### config.mk
export PLATFORM = asap7
export DESIGN_NAME = gerador_clock_proc
export DESIGN_NICKNAME = d
export VERILOG_FILES = /design/src/rtl/clk_proc_pkg.sv /design/src/rtl/gerador_clock_proc_debouncer.sv /design/src/rtl/gerador_clock_proc.sv
export SDC_FILE = /design/constraint.sdc
export NUM_CORES = 1
export LEC_CHECK = 0
export ABC_AREA = 1
export BUFFER_PORTS_ARGS = -buffer_cell BUFx2_ASAP7_75t_R
export CORE_ASPECT_RATIO = 1.5
export CORE_MARGIN = 1.2
export CORE_UTILIZATION = 46
export CORNER = BC
export DETAILED_ROUTE_END_ITERATION = 7
export PLACE_DENSITY = 0.66
export SYNTH_ARGS = -nofsm -noshare
export SYNTH_HDL_FRONTEND = slang
export SYNTH_SLANG_ARGS = --single-unit
### constraint.sdc
# times in ps, capacitances in fF
create_clock -name clk_rapido -period 360 [get_ports clk_rapido]
set_input_delay 36 -clock clk_rapido [delete_from_list [all_inputs] [get_ports clk_rapido]]
set_output_delay 36 -clock clk_rapido [all_outputs]
set_load 5 [all_outputs]
### src/rtl/clk_proc_pkg.sv
// Shared types and default timing constants for the processor clock generator.
package clk_proc_pkg;

    typedef enum logic [1:0] {
        RUN          = 2'd0,
        WAIT_PRESS   = 2'd1,
        WAIT_RELEASE = 2'd2,
        HALTED       = 2'd3
    } clk_state_t;

    // 1 Hz processor clock from a 50 MHz board clock; 10 ms debounce window.
    localparam int DEF_DIV_HALF     = 25000000;
    localparam int DEF_DEBOUNCE_CYC = 500000;

endpackage

### src/rtl/gerador_clock_proc_debouncer.sv
// Push-button debouncer: 2-FF synchronizer, stability counter, and single-cycle
// press/release pulses. The raw button is active-low, so a high level means released.
module debouncer
    import clk_proc_pkg::*;
#(
    parameter int DEBOUNCE_CYC = DEF_DEBOUNCE_CYC
) (
    input  logic clk,
    input  logic rst_n,
    input  logic botao,
    output logic evt_press,
    output logic evt_release
);

    localparam int CW = (DEBOUNCE_CYC > 1) ? $clog2(DEBOUNCE_CYC) : 1;

    logic [1:0]    sync;
    logic          level;
    logic [CW-1:0] cnt;
    logic          differ;
    logic          done;

    assign differ = (sync[1] != level);
    // The level flips on the DEBOUNCE_CYC-th consecutive differing cycle.
    assign done   = differ && (cnt == CW'(DEBOUNCE_CYC - 1));

    assign evt_press   = done && !sync[1];
    assign evt_release = done &&  sync[1];

    always_ff @(posedge clk or negedge rst_n) begin
        if (!rst_n) begin
            sync  <= 2'b11;
            level <= 1'b1;
            cnt   <= '0;
        end else begin
            sync <= {sync[0], botao};
            if (done) begin
                level <= sync[1];
                cnt   <= '0;
            end else if (differ) begin
                cnt <= cnt + CW'(1);
            end else begin
                cnt <= '0;
            end
        end
    end

endmodule

### src/rtl/gerador_clock_proc.sv
// Processor clock generator: divides clk_rapido and gates rising edges with HALT/WAIT.
// Optional single-step mode is enabled by defining STEP_MODE_EN (adds the passo input).
module gerador_clock_proc
    import clk_proc_pkg::*;
#(
    parameter int DIV_HALF     = DEF_DIV_HALF,
    parameter int DEBOUNCE_CYC = DEF_DEBOUNCE_CYC
) (
    input  logic        clk_rapido,
    input  logic        reset,
    input  logic        HALT,
    input  logic        WAIT,
    input  logic        botao,
`ifdef STEP_MODE_EN
    input  logic        passo,
`endif
    output logic        clk,
    output logic        parado,
    output logic        aguardando,
    output logic [31:0] ciclos
);

    localparam int DW = (DIV_HALF > 1) ? $clog2(DIV_HALF) : 1;

    clk_state_t    state, state_n;
    logic [DW-1:0] cnt, cnt_n;
    logic          clk_n;
    logic [31:0]   ciclos_n;
    logic          evt_press, evt_release;
    logic          terminal, pending, go;

    debouncer #(.DEBOUNCE_CYC(DEBOUNCE_CYC)) u_debouncer (
        .clk        (clk_rapido),
        .rst_n      (reset),
        .botao      (botao),
        .evt_press  (evt_press),
        .evt_release(evt_release)
    );

    assign terminal = (cnt == DW'(DIV_HALF - 1));
    assign pending  = (state == RUN) && terminal && !clk;

`ifdef STEP_MODE_EN
    // Step mode parks at the pending rise until a full press+release is seen.
    logic armed, armed_n;

    assign go = pending && (!passo || (armed && evt_release));

    always_comb begin
        armed_n = 1'b0;
        if (pending && passo)
            armed_n = armed || evt_press;
    end

    always_ff @(posedge clk_rapido or negedge reset) begin
        if (!reset) armed <= 1'b0;
        else        armed <= armed_n;
    end
`else
    assign go = pending;
`endif

    always_comb begin
        state_n  = state;
        cnt_n    = cnt;
        clk_n    = clk;
        ciclos_n = ciclos;
        case (state)
            RUN: begin
                if (terminal && clk) begin
                    clk_n = 1'b0;
                    cnt_n = '0;
                end else if (go) begin
                    if (HALT) begin
                        state_n = HALTED;
                    end else if (WAIT) begin
                        state_n = WAIT_PRESS;
                        cnt_n   = '0;
                    end else begin
                        clk_n    = 1'b1;
                        cnt_n    = '0;
                        ciclos_n = ciclos + 32'd1;
                    end
                end else if (!pending) begin
                    cnt_n = cnt + DW'(1);
                end
            end
            WAIT_PRESS: begin
                if (evt_press) state_n = WAIT_RELEASE;
            end
            WAIT_RELEASE: begin
                if (evt_release) begin
                    state_n  = RUN;
                    clk_n    = 1'b1;
                    cnt_n    = '0;
                    ciclos_n = ciclos + 32'd1;
                end
            end
            default: ;
        endcase
    end

    always_ff @(posedge clk_rapido or negedge reset) begin
        if (!reset) begin
            state  <= RUN;
            cnt    <= '0;
            clk    <= 1'b0;
            ciclos <= '0;
        end else begin
            state  <= state_n;
            cnt    <= cnt_n;
            clk    <= clk_n;
            ciclos <= ciclos_n;
        end
    end

    assign parado     = (state == HALTED);
    assign aguardando = (state == WAIT_PRESS) || (state == WAIT_RELEASE);

endmodule

==> results.sh, run 1 <==
export IMPL_finalNetCount=826
export IMPL_core_um2=195.6
export IMPL_vias=6080
export IMPL_period_needed_ps=288.7
export IMPL_gp_congestion=0.5690
export IMPL_critPathLaunchType="flop"
export IMPL_worstSetupEndpoint="cnt[20]$_DFFE_PN0P_"
export IMPL_r2r_slack_ps=71
export IMPL_cts_reportedPaths_clkPinSlew_ps=19
export IMPL_worst_ir_drop_vdd_mv=1.962
export IMPL_syn_inst=703
export IMPL_grt_pass1_vias=6091
export IMPL_whs_ps=3.536
export IMPL_clkSinkCount=82
export IMPL_worst_pin_slew_ps=125.0
export IMPL_insertion_delay_ps=49
export IMPL_avgViaCountPerCell=6.387
export IMPL_fp_dieH_um=19.76
export IMPL_finalHoldViolations=0
export IMPL_io_pins=40
export IMPL_dpl_worst_slack_ps=75.73
export IMPL_powerDensity_nw_per_um2=4165
export IMPL_grt_first_pass_wirelength_um=2932
export IMPL_final_cells=952
export IMPL_wl_m4_um=96
export IMPL_n_fill_cell=1074
export IMPL_dp_cells=934
export IMPL_ys_types=29
export IMPL_r2r_cells=7
export IMPL_postRouteAntennaNets=0
export IMPL_cp_max_fo=13
export IMPL_grt_max_degree=46
export IMPL_layout_common_cells="130 x OAI21x1, 109 x INVx1, 87 x NOR2x1, 82 x DFFASRHQNx1, 82 x TIEHIx1"
export IMPL_dp_hpwl_um=1415
export IMPL_routedWlPerCell_um=1.879
export IMPL_r2r_end="cnt[20]$_DFFE_PN0P_"
export IMPL_post_dp_cell_area_um2=100.9
export IMPL_period_share=0.8020
export IMPL_cts_buffers=9
export IMPL_required_ps=394
export IMPL_final_max_slew_viol_count=0
export IMPL_final_setup_viol_count=0
export IMPL_regArea_um2=31.08
export IMPL_antenna_cells=0
export IMPL_finalPower_mw=0.4274
export IMPL_layout_commonest_cell="OAI21x1"
export IMPL_io_buffers=39
export IMPL_final_core_util=0.5245
export IMPL_syn_avg_cell_area_um2=0.1315
export IMPL_r2r_start="state[0]$_DFFE_PN0P_"
export IMPL_cts_tree="done"
export IMPL_drv_cap=0
export IMPL_cts_max_level=3
export IMPL_die_area_um2=276.1
export IMPL_fp_row_count=63
export IMPL_firstDrtPassIters=4
export IMPL_fmax_mhz=3464
export IMPL_drive_gt1_frac=0.1804
export IMPL_finalWorstSetupSlack_ps=71.28
export IMPL_ys_seq_area_frac=0.3363
export IMPL_cp_end_kind="flop"
export IMPL_clock_tree_buffer_depth=2
export IMPL_min_path_type="input port to asynchronous set/reset pin"
export IMPL_wirelength_um=1789
export IMPL_rsz0062_at_grt="no"
export IMPL_drt_iter0_markers=132
export IMPL_grt_usage=0.08238
export IMPL_start_util=0.4725
export IMPL_cts_resized=0
export IMPL_crit_start="state[0]$_DFFE_PN0P_"
export IMPL_p_leak_nw=51.93
export IMPL_status="finished clean"
export IMPL_die_w_um=13.97
export IMPL_tns_ps=0
export IMPL_wl_m2_um=606
export IMPL_drc=0
export IMPL_multiInputGateArea_um2=53.96
export IMPL_clock_skew_ps=3.453
export IMPL_cts_root_buffer="BUFx4"
export IMPL_syn_area_um2=92.44
export IMPL_ys_seq_elements=82
export IMPL_grt_ovfl_total=0
export IMPL_stdcell_area_um2=102.6
export IMPL_syn2layout_area_growth_pct=11.01
export IMPL_relSlewSlack=0.6093
export IMPL_dr_wl_m3_um=1049
export IMPL_synth_warning_count=1
export IMPL_critPathKind="flop to flop"
export IMPL_worstPathArrival_ps=322
==> routing by layer <==
layer  vias up  part of all wire  global-route usage
M5           0             0.021             0.02154
M1        2394                 -                   -
M6           0                 0                   0
M3         227              0.59              0.1998
M2        3429              0.34              0.1571
M7           -                 0                   0
M4          30             0.054             0.01549
==> worst min path at each step <==
stage / slack, ps / end / startpoint / cells past startpoint
CTS: 4 / u_debouncer.cnt[5]$_DFF_PN0_ / reset / 1
finish: 4 / u_debouncer.cnt[9]$_DFF_PN0_ / reset / 1
global placement: 35 / u_debouncer.sync[1]$_DFF_PN1_ / u_debouncer.sync[0]$_DFF_PN1_ / 1
detailed placement: 35 / u_debouncer.sync[1]$_DFF_PN1_ / u_debouncer.sync[0]$_DFF_PN1_ / 1
global route: 5 / u_debouncer.cnt[5]$_DFF_PN0_ / reset / 1
floorplan: 10 / u_debouncer.level$_DFFE_PN1P_ / reset / 0
==> synthesized netlist by cell type <==
library cell / number / area, µm²
OAI21x1: 130 / 15.16
INVx1: 109 / 4.768
NOR2x1: 87 / 7.611
DFFASRHQNx1: 82 / 31.08
NAND2x1: 69 / 6.036
XOR2x2: 39 / 6.255
AND3x1: 30 / 2.624
NAND3x1: 22 / 3.528
AND2x2: 19 / 1.662
NOR3x1: 19 / 3.047
AO21x1: 18 / 1.575
AOI21x1: 17 / 1.983
BUFx2: 11 / 0.8019
NAND2x2: 8 / 1.166
OR4x1: 6 / 0.6124
AND4x1: 5 / 0.5103
BUFx3: 5 / 0.4374
NOR2x2: 5 / 0.7290
BUFx6f: 4 / 0.5832
INVx2: 4 / 0.2333
XNOR2x2: 3 / 0.4811
BUFx12f: 2 / 0.5249
OA21x2: 2 / 0.2041
OR2x2: 2 / 0.1750
AND2x4: 1 / 0.1458
AO31x2: 1 / 0.2333
MAJx2: 1 / 0.1312
OR3x1: 1 / 0.08748
TIEHIx1: 1 / 0.04374
==> power breakdown <==
part           switching [mW]  internal [mW]  total (mW)
combinational          0.0202        0.00430      0.0245
clock                   0.118         0.0891       0.207
sequential            0.00162          0.194       0.195
total                   0.140          0.287       0.427
==> cell families (layout without fill, tap and decap cells) <==
logic type / count (synthesis) / after routing / share of synthesized area
other: 1 / 82 / 0.0004732
buffers and inverters: 135 / 177 / 0.07950
AOI/OAI and AO/OA: 168 / 168 / 0.2073
DFF: 82 / 82 / 0.3363
adders and majority gates: 1 / 1 / 0.001420
and+or+nand+nor: 274 / 274 / 0.3022
xor gates and xnor gates: 42 / 42 / 0.07287
==> timing repair <==
action / in CTS / in global routing
setup buffers: 0 / 0
hold buffers: 2 / 0
endpoints found under the hold margin: 1 / 0
setup endpoints to repair: 0 / 0
==> sequential cells by signal (all words and copies together), names as in the netlist <==
| register | flops |
|---|---|
| u_debouncer.cnt | 19 |
| u_debouncer.level | 1 |
| ciclos | 32 |
| state | 2 |
| clk | 1 |
| u_debouncer.sync | 2 |
| cnt | 25 |
==> worst max-delay path, stage by stage, from the launching register on <==
cell and delay [ps]:
DFFASRHQNx1 78, INVx1 33, NOR2x1 26, INVx1 32
OAI21x1 14, NOR2x1 52, OAI21x1 20, OAI21x1 12
==> final cells by class <==
type | count | area share
flip-flops and latches | 82 | 0.3029
clock inverters | 2 | 0.001421
repair buffers | 48 | 0.03680
tie cells | 82 | 0.03495
multi-input cells | 485 | 0.5259
well taps | 126 | 0.03581
inverters | 113 | 0.04874
clock buffers | 14 | 0.01350
(Power assumes the default switching activity.)
==> inputs of run 2 (changes only) <==
==> constraint.sdc (replaced) <==
# times in ps, capacitances in fF
create_clock -name clk_rapido -period 292 [get_ports clk_rapido]
set_input_delay 29.2 -clock clk_rapido [delete_from_list [all_inputs] [get_ports clk_rapido]]
set_output_delay 29.2 -clock clk_rapido [all_outputs]
set_load 5 [all_outputs]
==> run 2 against run 1 <==
Sequential share of layout area fell by 0.28 points. Via count up 2.8%. Register-to-register slack worse by 39 ps. Combinational power increased by 29%. Core utilization grew 0.49 points.
==> results.sh, run 2 (same netlist as run 1, synthesis figures left out) <==
export IMPL_top_register="ciclos"
export IMPL_finalHoldViolations=0
export IMPL_period_needed_ps=259.9
export IMPL_grt_first_pass_wirelength_um=2944
export IMPL_core_um2=195.6
export IMPL_multiInputGateArea_um2=53.96
export IMPL_p_leak_nw=52.98
export IMPL_routedWlPerCell_um=1.872
export IMPL_clock_tree_buffer_depth=2
export IMPL_layout_common_cells="130 x OAI21x1, 109 x INVx1, 87 x NOR2x1, 82 x DFFASRHQNx1, 82 x TIEHIx1"
export IMPL_die_area_um2=276.1
export IMPL_drc=0
export IMPL_die_w_um=13.97
export IMPL_worst_pin_slew_ps=113.9
export IMPL_layout_commonest_cell="OAI21x1"
export IMPL_grt_max_degree=48
export IMPL_grt_pass1_vias=6038
export IMPL_cpMaxStageDelayCell="DFFASRHQNx1"
export IMPL_worst_ir_drop_vdd_mv=2.804
export IMPL_cp_end_kind="flop"
export IMPL_fmax_mhz=3847
export IMPL_wl_m2_um=635
export IMPL_cts_reportedPaths_clkPinSlew_ps=21
export IMPL_drive_gt1_frac=0.1882
export IMPL_grt_usage=0.08239
export IMPL_fp_dieH_um=19.76
export IMPL_final_setup_viol_count=0
export IMPL_period_share=0.8901
export IMPL_antenna_cells=0
export IMPL_wirelength_um=1797
export IMPL_cts_buffers=9
export IMPL_n_fill_cell=1048
export IMPL_reg_largest_list="ciclos x32, cnt x25, u_debouncer.cnt x19"
export IMPL_insertion_delay_ps=49
export IMPL_start_util=0.4725
export IMPL_rsz0062_at_grt="no"
export IMPL_grt_ovfl_total=0
export IMPL_drt_iter0_markers=166
export IMPL_status="finished clean"
export IMPL_cts_setup_buffers=0
export IMPL_critPathLaunchType="flop"
export IMPL_cp_max_fo=24
export IMPL_cts_max_level=3
export IMPL_finalNetCount=834
export IMPL_io_buffers=39
export IMPL_syn2layout_area_growth_pct=12.05
export IMPL_vias=6250
export IMPL_final_max_slew_viol_count=0
export IMPL_max_stage_delay_ps=54
export IMPL_fp_row_count=63
export IMPL_io_pins=40
export IMPL_r2r_start="u_debouncer.cnt[0]$_DFF_PN0_"
export IMPL_cp_cell_sequence="NOR2x2 -> NAND2x1 -> NOR2x2 -> NAND2x2 -> NOR2x2 -> NAND2x2 -> AOI21x1 -> NAND2x2 -> OAI21x1"
export IMPL_cts_resized=0
export IMPL_gp_congestion=0.5440
export IMPL_r2r_end="cnt[13]$_DFFE_PN0P_"
export IMPL_critPathKind="flop to flop"
export IMPL_required_ps=334
export IMPL_worstPathArrival_ps=302
export IMPL_whs_ps=2.684
export IMPL_tns_ps=0
export IMPL_regArea_um2=31.08
export IMPL_relSlewSlack=0.6439
export IMPL_firstDrtPassIters=3
export IMPL_largest_reg_flops=32
export IMPL_highest_layer="M5"
export IMPL_r2r_cells=9
export IMPL_r2r_slack_ps=32
export IMPL_min_path_type="input port to asynchronous set/reset pin"
export IMPL_clkSinkCount=82
export IMPL_cts_root_buffer="BUFx4"
export IMPL_dp_hpwl_um=1383
export IMPL_dr_wl_m3_um=1027
export IMPL_avgViaCountPerCell=6.510
export IMPL_drv_cap=0
export IMPL_postRouteAntennaNets=0
export IMPL_wl_m4_um=105
export IMPL_cts_tree="done"
export IMPL_powerDensity_nw_per_um2=5440
export IMPL_clock_skew_ps=3.609
run 2: cell types whose count changed in the layout (fill, tap and decap cells not counted):
| cell | change |
|---|---|
| BUFx2 | -1 |
| INVx4 | +2 |
| BUFx3 | +6 |
| BUFx12 | +1 |
| INVx3 | -1 |
| BUFx8 | +1 |
run 2: what timing repair did:
action                                  4_1_cts  5_1_grt
hold buffers                                  3        1
hold endpoints to repair                     21        1
endpoints found under the setup margin        0        0
run 2: critical path: cells and delay by family (launching register included):
family | cells | cell delay, ps
AO/OA/AOI/OAI | 2 | 33
flip-flops | 1 | 54
AND/OR/NAND/NOR | 7 | 151
run 2: worst max path at each step:
| stage | start | endpoint | depth (start not counted) |
|---|---|---|---|
| after detailed placement | u_debouncer.cnt[0]$_DFF_PN0_ | cnt[12]$_DFFE_PN0P_ | 9 |
| after CTS | u_debouncer.cnt[0]$_DFF_PN0_ | cnt[6]$_DFFE_PN0P_ | 9 |
| after global placement | u_debouncer.cnt[0]$_DFF_PN0_ | cnt[13]$_DFFE_PN0P_ | 9 |
| after floorplan | cnt[0]$_DFFE_PN0P_ | ciclos[28]$_DFFE_PN0P_ | 10 |
| after global routing | u_debouncer.cnt[0]$_DFF_PN0_ | cnt[12]$_DFFE_PN0P_ | 9 |
| final | u_debouncer.cnt[0]$_DFF_PN0_ | cnt[13]$_DFFE_PN0P_ | 9 |
run 2: cell type report:
cell class                 count  area share
multi-input combinational    485      0.5210
sequential                    82      0.3001
inverter                     113     0.04828
timing repair buffer          56     0.04293
tap                          126     0.03547
tie                           82     0.03463
clock buffer                  13     0.01520
clock inverter                 3    0.002393
run 2: per-stage QoR:
stage                     std cells  power [mW]  cell area (µm²)    util  worst slack (ps)
after floorplan                 784      0.2656            95.98       -             66.63
after global placement          940      0.2784            101.5  0.5186             44.21
after detailed placement        940      0.2786            101.5  0.5186             39.82
after CTS                       959      0.5687            103.5  0.5290             36.47
after global routing            960      0.5842            103.6  0.5294             23.21
final                           960      0.5635            103.6  0.5294             32.09
run 2: per-layer routing:
layer,global-route usage,vias up
M1,-,2410
M2,0.1667,3571
M3,0.1938,243
M4,0.01664,26
M5,0.01783,0
M6,0,0
M7,0,-
run 2: where the power goes:
group          internal (mW)  switching [mW]
sequential             0.239         0.00194
combinational        0.00609          0.0253
clock                  0.138           0.154
